<file path="src/rtl/ram_programmer.sv">
// ram_programmer
// Program memory for the 4-bit-address bus computer: a DEPTH x DATA_W RAM
// behind a memory address register (MAR) on the shared bus, plus the
// front-panel programming path.  At the end of a programming session it
// pulses the program counter's load interface with the entry address.
//
// Ports
//   CLK, RESET        clock (rising edge), synchronous active-high reset
//   en                run-mode bus operation enable
//   bus_in            shared bus value
//   bus_out           registered RAM read data / programming readback
//   mar_we            latch bus_in[ADDR_W-1:0] into MAR
//   ram_we            write bus_in to RAM[MAR]
//   ram_oe            read RAM[MAR] to bus_out
//   mar               current MAR
//   prog_mode         level, 1 = programming session
//   prog_addr         programming address / entry address
//   prog_data         programming data
//   prog_strobe       write request, rising-edge sensitive
//   prog_busy         word write in progress
//   prog_err          sticky overrun flag (cleared on session entry)
//   word_count        words written this session, saturates at DEPTH
//   pc_load, pc_addr  one-cycle PC load pulse and its value
//   dbg_state         current FSM state encoding
//
// Handshake: a programming word is requested by a 0->1 transition of
// prog_strobe while idle in program mode; the word occupies the block for
// two cycles (prog_busy=1) and any further strobe rise inside that window
// is an overrun: the word is dropped and prog_err is set.
module ram_programmer #(
    parameter int DATA_W = 8,
    parameter int ADDR_W = 4,
    parameter int DEPTH  = 16
) (
    input  logic              CLK,
    input  logic              RESET,
    input  logic              en,
    input  logic [DATA_W-1:0] bus_in,
    output logic [DATA_W-1:0] bus_out,
    input  logic              mar_we,
    input  logic              ram_we,
    input  logic              ram_oe,
    output logic [ADDR_W-1:0] mar,
    input  logic              prog_mode,
    input  logic [ADDR_W-1:0] prog_addr,
    input  logic [DATA_W-1:0] prog_data,
    input  logic              prog_strobe,
    output logic              prog_busy,
    output logic              prog_err,
    output logic [ADDR_W:0]   word_count,
    output logic              pc_load,
    output logic [ADDR_W-1:0] pc_addr,
    output logic [2:0]        dbg_state
);

    typedef enum logic [2:0] {
        RUN     = 3'd0,
        P_IDLE  = 3'd1,
        P_WRITE = 3'd2,
        P_READ  = 3'd3,
        P_LOAD  = 3'd4
    } state_t;

    state_t state, state_nx;

    logic [DATA_W-1:0] mem [DEPTH];
    logic              strobe_q;
    logic              strobe_rise;
    logic [ADDR_W-1:0] cap_addr;
    logic [DATA_W-1:0] cap_data;
    logic [ADDR_W-1:0] pc_addr_q;
    logic              run_active;
    logic              mem_we;
    logic [ADDR_W-1:0] mem_wa;
    logic [DATA_W-1:0] mem_wd;

    assign strobe_rise = prog_strobe & ~strobe_q;
    // prog_mode wins over en: the cycle that starts a session does no bus op.
    assign run_active  = (state == RUN) && !prog_mode && en;

    // ---------------- FSM ----------------
    always_ff @(posedge CLK) begin
        if (RESET) state <= RUN;
        else       state <= state_nx;
    end

    always_comb begin
        state_nx = state;
        case (state)
            RUN:     if (prog_mode) state_nx = P_IDLE;
            P_IDLE:  begin
                if (strobe_rise)     state_nx = P_WRITE;
                else if (!prog_mode) state_nx = P_LOAD;
            end
            P_WRITE: state_nx = P_READ;
            P_READ:  state_nx = P_IDLE;
            P_LOAD:  state_nx = RUN;
            default: state_nx = RUN;
        endcase
    end

    assign dbg_state = state;
    assign prog_busy = (state == P_WRITE) || (state == P_READ);
    assign pc_load   = (state == P_LOAD);
    // During the load pulse the PC sees prog_addr directly; afterwards the
    // sampled value is held so pc_addr stays stable.
    assign pc_addr   = pc_load ? prog_addr : pc_addr_q;

    // ---------------- RAM write port ----------------
    assign mem_we = (run_active && ram_we) || (state == P_WRITE);
    assign mem_wa = (state == P_WRITE) ? cap_addr : mar;
    assign mem_wd = (state == P_WRITE) ? cap_data : bus_in;

    // RAM has no reset, but a write coinciding with RESET is suppressed so an
    // interrupted programming word never lands.
    always_ff @(posedge CLK) begin
        if (mem_we && !RESET) mem[mem_wa] <= mem_wd;
    end

    // ---------------- Datapath ----------------
    always_ff @(posedge CLK) begin
        if (RESET) begin
            strobe_q   <= 1'b0;
            mar        <= '0;
            bus_out    <= '0;
            prog_err   <= 1'b0;
            word_count <= '0;
            pc_addr_q  <= '0;
            cap_addr   <= '0;
            cap_data   <= '0;
        end else begin
            strobe_q <= prog_strobe;
            case (state)
                RUN: begin
                    if (prog_mode) begin
                        prog_err   <= 1'b0;
                        word_count <= '0;
                    end else if (en) begin
                        // Reads and writes use the MAR value before this edge.
                        if (mar_we) mar <= bus_in[ADDR_W-1:0];
                        if (ram_oe) bus_out <= mem[mar];
                    end
                end
                P_IDLE: begin
                    if (strobe_rise) begin
                        cap_addr <= prog_addr;
                        cap_data <= prog_data;
                    end
                end
                P_WRITE: begin
                    if (strobe_rise) prog_err <= 1'b1;
                end
                P_READ: begin
                    if (strobe_rise) prog_err <= 1'b1;
                    bus_out <= mem[cap_addr];
                    if (word_count != (ADDR_W + 1)'(DEPTH))
                        word_count <= word_count + 1'b1;
                end
                P_LOAD: begin
                    mar       <= prog_addr;
                    pc_addr_q <= prog_addr;
                end
                default: ;
            endcase
        end
    end

endmodule

</file>
<file path="config.mk">
export PLATFORM = asap7
export DESIGN_NAME = ram_programmer
export DESIGN_NICKNAME = d
export VERILOG_FILES = /design/src/rtl/ram_programmer.sv
export SDC_FILE = /design/constraint.sdc
export NUM_CORES = 1
export LEC_CHECK = 0
export BUFFER_PORTS_ARGS = -buffer_cell BUFx4_ASAP7_75t_R
export CORE_ASPECT_RATIO = 0.7
export CORE_MARGIN = 1.2
export CORE_UTILIZATION = 38
export CORNER = WC
export CTS_CLUSTER_DIAMETER = 5
export CTS_CLUSTER_SIZE = 40
export DETAILED_ROUTE_END_ITERATION = 8
export SLEW_MARGIN = 20
export SYNTH_ARGS = -nofsm -noshare
export SYNTH_HDL_FRONTEND = slang
export SYNTH_SLANG_ARGS = --single-unit
export TNS_END_PERCENT = 50
</file>
<file path="constraint.sdc">
# times in ps, capacitances in fF
create_clock -name CLK -period 510 [get_ports CLK]
set_clock_uncertainty 15 [all_clocks]
set_input_delay 51 -clock CLK [delete_from_list [all_inputs] [get_ports CLK]]
set_output_delay 51 -clock CLK [all_outputs]
set_load 1 [all_outputs]
</file>
# Yosys cells after proc, flatten, opt, wreduce, memory -nomap -nowiden
# Memory sizes are Yosys's and may differ from the RTL's. A register that Yosys moved wholly into a read port is not among the register bits.
# Index checks and enable logic that the tools add are counted.
[totals] register_bits=38 ram_bits=128 word_cells=72 mem_count=1
[memory_table] memory="mem" depth=16 width=8 read_ports=2 rd_clocked_by_memory_dff=2 write_ports=1 line_no="66" rtl="logic [DATA_W-1:0] mem [DEPTH];"
[op_classes] add_sub_neg=1 eq_ne=13 n_mux=27 bitwise=2 n_reduce_logical=19
[op_table] operator="$mux W4" n=9
[op_table] operator="$mux W8" n=4
[op_table] operator="$pmux W8 S2" n=1
[op_table] operator="$pmux W3 S4" n=1
[op_table] operator="$mux W5" n=2
[op_table] operator="$ne A2 B2 Y1 const B" n=5
[op_table] operator="$pmux W5 S2" n=1
[op_table] operator="$mux W3" n=3
[op_table] operator="$pmux W4 S2" n=1
[op_table] operator="$reduce_and A4 Y1" n=2
[op_table] operator="$eq A3 B2 Y1 const B" n=2
[op_table] operator="$reduce_and A3 Y1" n=2
[op_table] operator="$reduce_bool A2 Y1" n=3
[op_table] operator="$add A5 B1 Y5 const B" n=1
[op_table] operator="$ne A5 B5 Y1 const B" n=1
[op_table] operator="$logic_and A1 B1 Y1" n=4
[op_table] operator="$mux W1" n=4
[op_table] operator="$ne A2 B1 Y1 const B" n=2
[op_table] operator="$reduce_and A2 Y1" n=2
[op_table] operator="$eq A3 B1 Y1 const B" n=1
[op_table] operator="$eq A3 B3 Y1 const B" n=1
[op_table] operator="$logic_not A3 Y1" n=1
[op_table] operator="$ne A3 B3 Y1 const B" n=1
[op_table] operator="$logic_not A1 Y1" n=2
[op_table] operator="other kinds (5)" n=6

# Longest topological paths before layout
# Gate-level depths: netlist (run 1).
[logic_depth] depth_word=8 mapped_depth=10 ltp_nobuf=6

# Least setup slack after synthesis (run 1)
# OpenSTA, ideal clock, no wires.
[synth_path] path_type="reg-to-reg" start="register state[2] (netlist: dbg_state[2])" end="memory mem[11][6]" setup_time_ps=28.5 arrival_time_ps=436.2 required_time_ps=466.5 path_slack_ps=30.3 stages_incl_launch_ff=11 path_buffers=4 path_cell_list="DFFHQNx1 > BUFx6f > AND2x4 > BUFx12f > AND3x1 > OR4x1 > OR3x1 > BUFx6f > BUFx12f > NAND2x1 > OA21x2"
[synth_between] elab_chain_len=8 elab_cells_between_ends=11
[synth_lines] item="start, declared" line_no="64" rtl="state_t state, state_nx;"
[synth_lines] item="start signal, assigned" line_no="84" rtl="else state <= state_nx;"
[synth_lines] item="$logic_not A3 Y1" line_no="79" rtl="assign run_active = (state == RUN) && !prog_mode && en;"
[synth_lines] item="$logic_and A1 B1 Y1 (2 in a row)" line_no="79"
[synth_lines] item="$logic_and A1 B1 Y1" line_no="110" rtl="assign mem_we = (run_active && ram_we) || (state == P_WRITE);"
[synth_lines] item="$logic_or A1 B1 Y1" line_no="110"
[synth_lines] item="$logic_and A1 B1 Y1" line_no="117" rtl="if (mem_we && !RESET) mem[mem_wa] <= mem_wd;"
[synth_lines] item="$mux W1" line_no="117"
[synth_lines] item="$mux W1 (not written as such)" line_no="117"
[synth_lines] item="end, declared" line_no="66"
# Parallel ways exist; a longest one is shown, timed or not.

# Worst setup path in the final report (run 1)
[layout_path] start="register state[2] (netlist: dbg_state[2])" end="memory mem[6][7]"
# Same word-level chain as after synthesis.

==> flow_summary.toml, run 1 <==
[worst_setup_path]
slowest_stage = "DFFHQNx1"
critPathMaxFanout = 16
worstPathCellList = "NAND2x1 > OA21x2 > OR4x1 > OR3x1 > BUFx6f > NAND2x1 > OA21x2"
crit_required_ps = 587
rrSetupSlack_ps = 14
critPathArrivalTime_ps = 573
path_depth = 7
cp-end-kind = "flip-flop"
crit_type = "reg2reg"
cp_num_buf_inv = 1
max_stage_delay_ps = 104
crit_family = "simple AND/OR/NAND/NOR gates"
r2r_cells = 7
startpoint_type = "flip-flop"

[floorplanning]
dieArea_um2 = 476
rows = 59
coreArea_um2 = 368
num_io_pins = 55
die_h_um = 18.6
start_util_pct = 38.8
die_w_um = 25.6

[detailed_routing]
drtIter0Drc = 233
wl_m4_um = 325
num_vias = 10400
post-route-drc-count = 0
ant_nets = 0
m2Wirelength_um = 1570
wl_per_cell_um = 2.55
dr_wl_m3_um = 1450
via_per_inst = 7.72
drt-total-wl_um = 3430
dr.pass1.iters = 5
highest_layer = "M5"

[sta]
max_slew_margin_pct = 33.7
worst_pin_slew_ps = 212
min_period_ps = 496
final_max_slew_viol_count = 0
setup_slack_ps = 14.3
fmax_ghz = 2.02
setup_viol = 0
rsz0062_at_grt = "no"
tns_ps = 0
fin_crit_sh_pct = 97.2
hold_viol = 0

[power_and_ir_drop]
pwr-share-seq_pct = 41.8
switching_share_pct = 26.3
combPwrFrac_pct = 20.6
power_leakage_nw = 2230
internal-power_mw = 0.698
powerDensity_nw_per_um2 = 6090
clkPwrFrac_pct = 37.7
power_switching_mw = 0.250
peakVddDrop_mv = 2.14
power_mw = 0.951

[synthesis]
yosysSeqAreaShare_pct = 35.6
synth-warning-count = 1
syn_nets = 1199
synthDistinctLibCells = 33
synthTopCellsByArea = "DFFHQNx1, NAND2x1, OA21x2, OA211x2, AO21x1"
synthArstFlopShare_pct = 0
ys_dominant_reg_cell = "DFFHQNx1"
synth-seq-cells = 174
syn_inst = 1171
avgSynthCellArea_um2 = 0.122
synth_area_um2 = 143
yosysTopAreaCell = "DFFHQNx1"
synth_top_area_share_pct = 35.6

[layout]
antennaDiodeCount = 0
utilization_pct = 42.4
syn_to_final_growth_pct = 9.31
drive_above_1_share_pct = 40.0
nets = 1242

[clock_network]
cts.reportedPaths.clkPinSlew_ps = 22
cts_buffer_depth = 2
htreeDepth = 4
cts-root-buf = "BUFx8"
cts_buffers = 17
cts_tree = "built"
clkLatencyLatePin_ps = 118
clkSinkCount = 174

[global_routing]
grt_pass1_wl_um = 5110
grt_pass1_vias = 9177
grt_max_degree = 60
gr-usage-all-layers_pct = 8.70
overflow = 0

[placement]
dp_hpwl_um = 2300
io_buffer_count = 54
pre_cts_ws_ps = 21.9
finalWeightedCongestion = 0.579

[worst_hold_path]
holdPathStages = 4
min_path_type = "in2reg"

[job]
cap_violations = 0

[status]
run_status = "completed"
## synth_stat cells (all sizes together), types with 13 or more instances
| cell type | count |
|---|---|
| AND2 | 74 |
| INV | 109 |
| NAND2 | 230 |
| OR3 | 59 |
| AO22 | 30 |
| AO21 | 80 |
| AOI21 | 13 |
| DFFHQN | 174 |
| OA21 | 142 |
| BUF | 107 |
| OA211 | 90 |
| NOR2 | 18 |
## area by class of cell
class	count	area (um2)
clock buffer	20	6.07
clock inverter	12	1.60
fill	1785	212
inverter	109	4.83
multi-input combinational	781	76.5
sequential	174	50.8
tap	118	3.44
timing repair buffer	131	12.7
## sequential cells by signal, indices dropped and copies added (netlist names), named ones only
name        flops
strobe_q        1
mar             4
pc_addr_q       4
cap_data        8
word_count      5
bus_out         8
prog_err        1
dbg_state       3
mem           128
cap_addr        4
## metal layers
layer	global-route usage [%]	vias up
M6	0	0
M3	14.9	517
M2	23.2	5770
M4	3.06	83
M5	1.74	0
M7	0	-
M1	-	4018
## power by group through the flow
stage / logic, mW / registers [mW] / clock network (mW)
final: 0.195 / 0.397 / 0.358
after global routing: 0.205 / 0.399 / 0.372
after CTS: 0.194 / 0.398 / 0.361
after detailed placement: 0.190 / 0.408 / 0
after global placement: 0.189 / 0.408 / 0
after floorplan: 0.167 / 0.403 / 0
## path summary, 6_finish.rpt
kind                startpoint            to
setup reg to reg  dbg_state[2]     mem[6][7]
hold / removal       bus_in[0]     flip-flop
hold reg to reg   pc_addr_q[0]  pc_addr_q[0]
setup / recovery  dbg_state[2]     mem[6][7]
## per-stage QoR
| step | hold WS [ps] | instance area, um2 | instances |
|---|---|---|---|
| 2_1_floorplan | 46.9 | 143 | 1171 |
| 3_3_place_gp | 84.4 | 146 | 1283 |
| 3_5_place_dp | 85.4 | 146 | 1283 |
| 4_1_cts | 0.670 | 156 | 1343 |
| 5_1_grt | 3.88 | 156 | 1345 |
| 6_report | 5.99 | 156 | 1345 |
## placed cells by master (no fill, tap or decap), drive strengths merged
master / count
INV: 119
AND5: 1
AND2: 74
AO211: 1
NOR2: 18
AO221: 5
OR2: 3
DFFHQN: 174
NAND2: 230
AND4: 2
OA211: 90
OA22: 2
AOI21: 13
AOI211: 1
OR3: 59
CKINVDC: 2
OR5: 1
OA33: 7
NAND3: 1
OAI21: 5
AO22: 30
OR4: 6
OA21: 142
AND3: 9
OA31: 1
BUF: 151
AO21: 80
## worst reg2reg max path: stages (launching register included)
cell,delay (ps)
DFFHQNx1,104
NAND2x1,49
OA21x2,50
OR4x1,87
OR3x1,61
BUFx6f,39
NAND2x1,31
OA21x2,35
## repair_timing
action | CTS | global route
setup endpoints to repair | 5 | 4
setup buffers | 1 | 2
gates resized for setup | 2 | 0
hold buffers | 27 | 0
endpoints found under the hold margin | 29 | 0
## cells by family after synthesis
kind of cell           after synthesis  synth area share (%)
AO/OA/AOI/OAI                      377                  28.5
buffers and inverters              216                  10.9
flip-flops                         174                  35.6
AND/OR/NAND/NOR                    404                  25.0
No activity file was read; power rests on OpenSTA's default activity.
==> run 2, diff against run 1 <==
- ABC_AREA: default -> 1
- ABC_CLOCK_PERIOD_IN_PS: default -> 510
- CORE_MARGIN: 1.2 -> 1
==> flow_summary.toml, run 2 <==
[detailed_routing]
wl_per_cell_um = 2.68
dr.pass1.iters = 3
m2Wirelength_um = 1940
num_vias = 13100
dr_wl_m3_um = 2000
drtIter0Drc = 184
via_per_inst = 7.72
ant_nets = 0
drt-total-wl_um = 4550
post-route-drc-count = 0
wl_m4_um = 518

[synthesis]
avgSynthCellArea_um2 = 0.121
syn_nets = 1499
synthTopCellsByCount = "NAND2x1, OAI21x1, DFFHQNx1"
yosysMostFrequentCell = "NAND2x1"
synth_area_um2 = 178
yosysTopAreaCell = "DFFHQNx1"
synth-seq-cells = 174
syn_inst = 1471
yosysSeqAreaShare_pct = 28.5
synthArstFlopShare_pct = 0
ys_dominant_reg_cell = "DFFHQNx1"
synth-warning-count = 1
synthTopCellsByArea = "DFFHQNx1, OAI21x1, NAND3x1, NAND2x1, AOI21x1"
synth_top_area_share_pct = 28.5
synthDistinctLibCells = 27

[clock_network]
cts_buffers = 17
cts.reportedPaths.clkPinSlew_ps = 21
cts-root-buf = "BUFx8"
htreeDepth = 4
cts_tree = "built"
clkSinkCount = 174
clkLatencyLatePin_ps = 118
cts_buffer_depth = 2

[layout]
antennaDiodeCount = 0
nets = 1544
final_common_cell = "NAND2x1"
top_regs = "mem: 128 flops, bus_out: 8 flops, cap_data: 8 flops"
utilization_pct = 43.0
regMostFlops = "mem"
layout_common_cells = "NAND2x1, OAI21x1, DFFHQNx1"
syn_to_final_growth_pct = 11.0
largest_reg_flops = 128
drive_above_1_share_pct = 22.2
post-route-cell-area_um2 = 198

[power_and_ir_drop]
power_switching_mw = 0.350
combPwrFrac_pct = 28.4
pwr-share-seq_pct = 37.1
switching_share_pct = 32.5
internal-power_mw = 0.725
power_leakage_nw = 2530
peakVddDrop_mv = 2.88
clkPwrFrac_pct = 34.5
powerDensity_nw_per_um2 = 5450

[placement]
dp_hpwl_um = 3060
io_buffer_count = 54
postPlaceCellArea_um2 = 185
finalWeightedCongestion = 0.569

[sta]
hold_viol = 0
fmax_ghz = 1.96
max_slew_margin_pct = 25.1
worst_pin_slew_ps = 240
hold-worst-slack_ps = 6.33
setup_slack_ps = -0.176
min_period_ps = 510
fin_crit_sh_pct = 100
rsz0062_at_grt = "yes"
setup_viol = 1
final_max_slew_viol_count = 0

[floorplanning]
die_w_um = 27.9
num_io_pins = 55
coreArea_um2 = 460
die_h_um = 20.1
rows = 66
start_util_pct = 38.8
dieArea_um2 = 561

[global_routing]
grt_pass1_vias = 11700
overflow = 0
grt_pass1_wl_um = 6750
grt_max_degree = 44
gr-usage-all-layers_pct = 9.83

[worst_setup_path]
critPathMaxFanout = 20
crit_type = "reg2reg"
critPathArrivalTime_ps = 586
startpoint_type = "flip-flop"
crit_start = "dbg_state[1]"
crit_required_ps = 586
worstReg2RegEnd = "mem[14][4]"
rrSetupSlack_ps = -0.2
cp-end-kind = "flip-flop"
r2r_cells = 11
timing.rr.start = "dbg_state[1]"

[worst_hold_path]
hold_path_startpoint = "bus_in[2]"
holdPathEnd = "mar[2]"
holdPathStages = 4
min_path_type = "in2reg"

[status]
violations = "setup timing"
run_status = "complete, but fails checks"

[job]
cap_violations = 0
-- run 2: metal layers --
layer	up-vias	global-route usage [%]	part of all wire, %
M7	-	0	0
M6	0	0	0
M5	0	1.56	1.9
M4	78	2.91	11
M3	825	17.3	44
M2	7316	26.4	43
M1	4865	-	-
-- run 2: kinds of logic (layout without fill, tap and decap cells) --
group / after synthesis / in the layout / share of synthesized area [%]
buf+inv: 301 / 359 / 10.8
flops: 174 / 174 / 28.5
simple gates: 509 / 509 / 31.1
compound gates: 487 / 487 / 29.7
-- run 2: worst max-delay path: stages, from the launching register on --
cell and delay (ps):
DFFHQNx2 110, BUFx6f 41, INVx4 12, AND3x4 49, NAND2x1 25, NAND2x2 39
BUFx6f 36, NAND2x2 14, NOR2x2 22, BUFx16f 38, NAND3x2 26, NAND2x1 21
-- run 2: worst max-delay path by stage --
stage / endpoint / depth (start not counted)
after floorplan: mem[12][0] / 10
after global placement: mem[12][2] / 9
after detailed placement: mem[12][4] / 9
after CTS: mem[8][2] / 10
after global routing: pc_addr[3] / 7
final: mem[14][4] / 11
-- run 2: power groups by stage --
stage	Clock [mW]	Sequential (mW)	Combinational, mW
2_1_floorplan	0	0.405	0.252
3_3_place_gp	0	0.410	0.295
3_5_place_dp	0	0.410	0.297
4_1_cts	0.374	0.400	0.301
5_1_grt	0.385	0.401	0.320
6_report	0.372	0.399	0.306
-- run 2: stage by stage --
| stage | setup WS, ps | power (mW) | TNS, ps | std cells |
|---|---|---|---|---|
| after global routing | -12.0 | 1.11 | -167 | 1695 |
| final | -0.176 | 1.08 | -0.176 | 1695 |
| after detailed placement | 8.99 | 0.707 | 0 | 1633 |
| after CTS | 0.00405 | 1.08 | 0 | 1688 |
| after global placement | 14.6 | 0.705 | 0 | 1633 |
| after floorplan | 1.99 | 0.657 | 0 | 1471 |
-- run 2: layout make-up --
class,instances,area (um2)
clock inverter,9,1.02
multi-input combinational,996,110
sequential,174,50.9
timing repair buffer,163,16.8
clock buffer,23,6.69
fill,2281,262
tap,166,4.84
inverter,164,7.60
-- run 2: what timing repair did --
item,CTS,global route
pin swaps,1,4
endpoints found under the hold margin,30,0
hold buffers,17,0
endpoints found under the setup margin,4,104
resized for setup,5,42
setup buffers,6,7
cloned,0,0
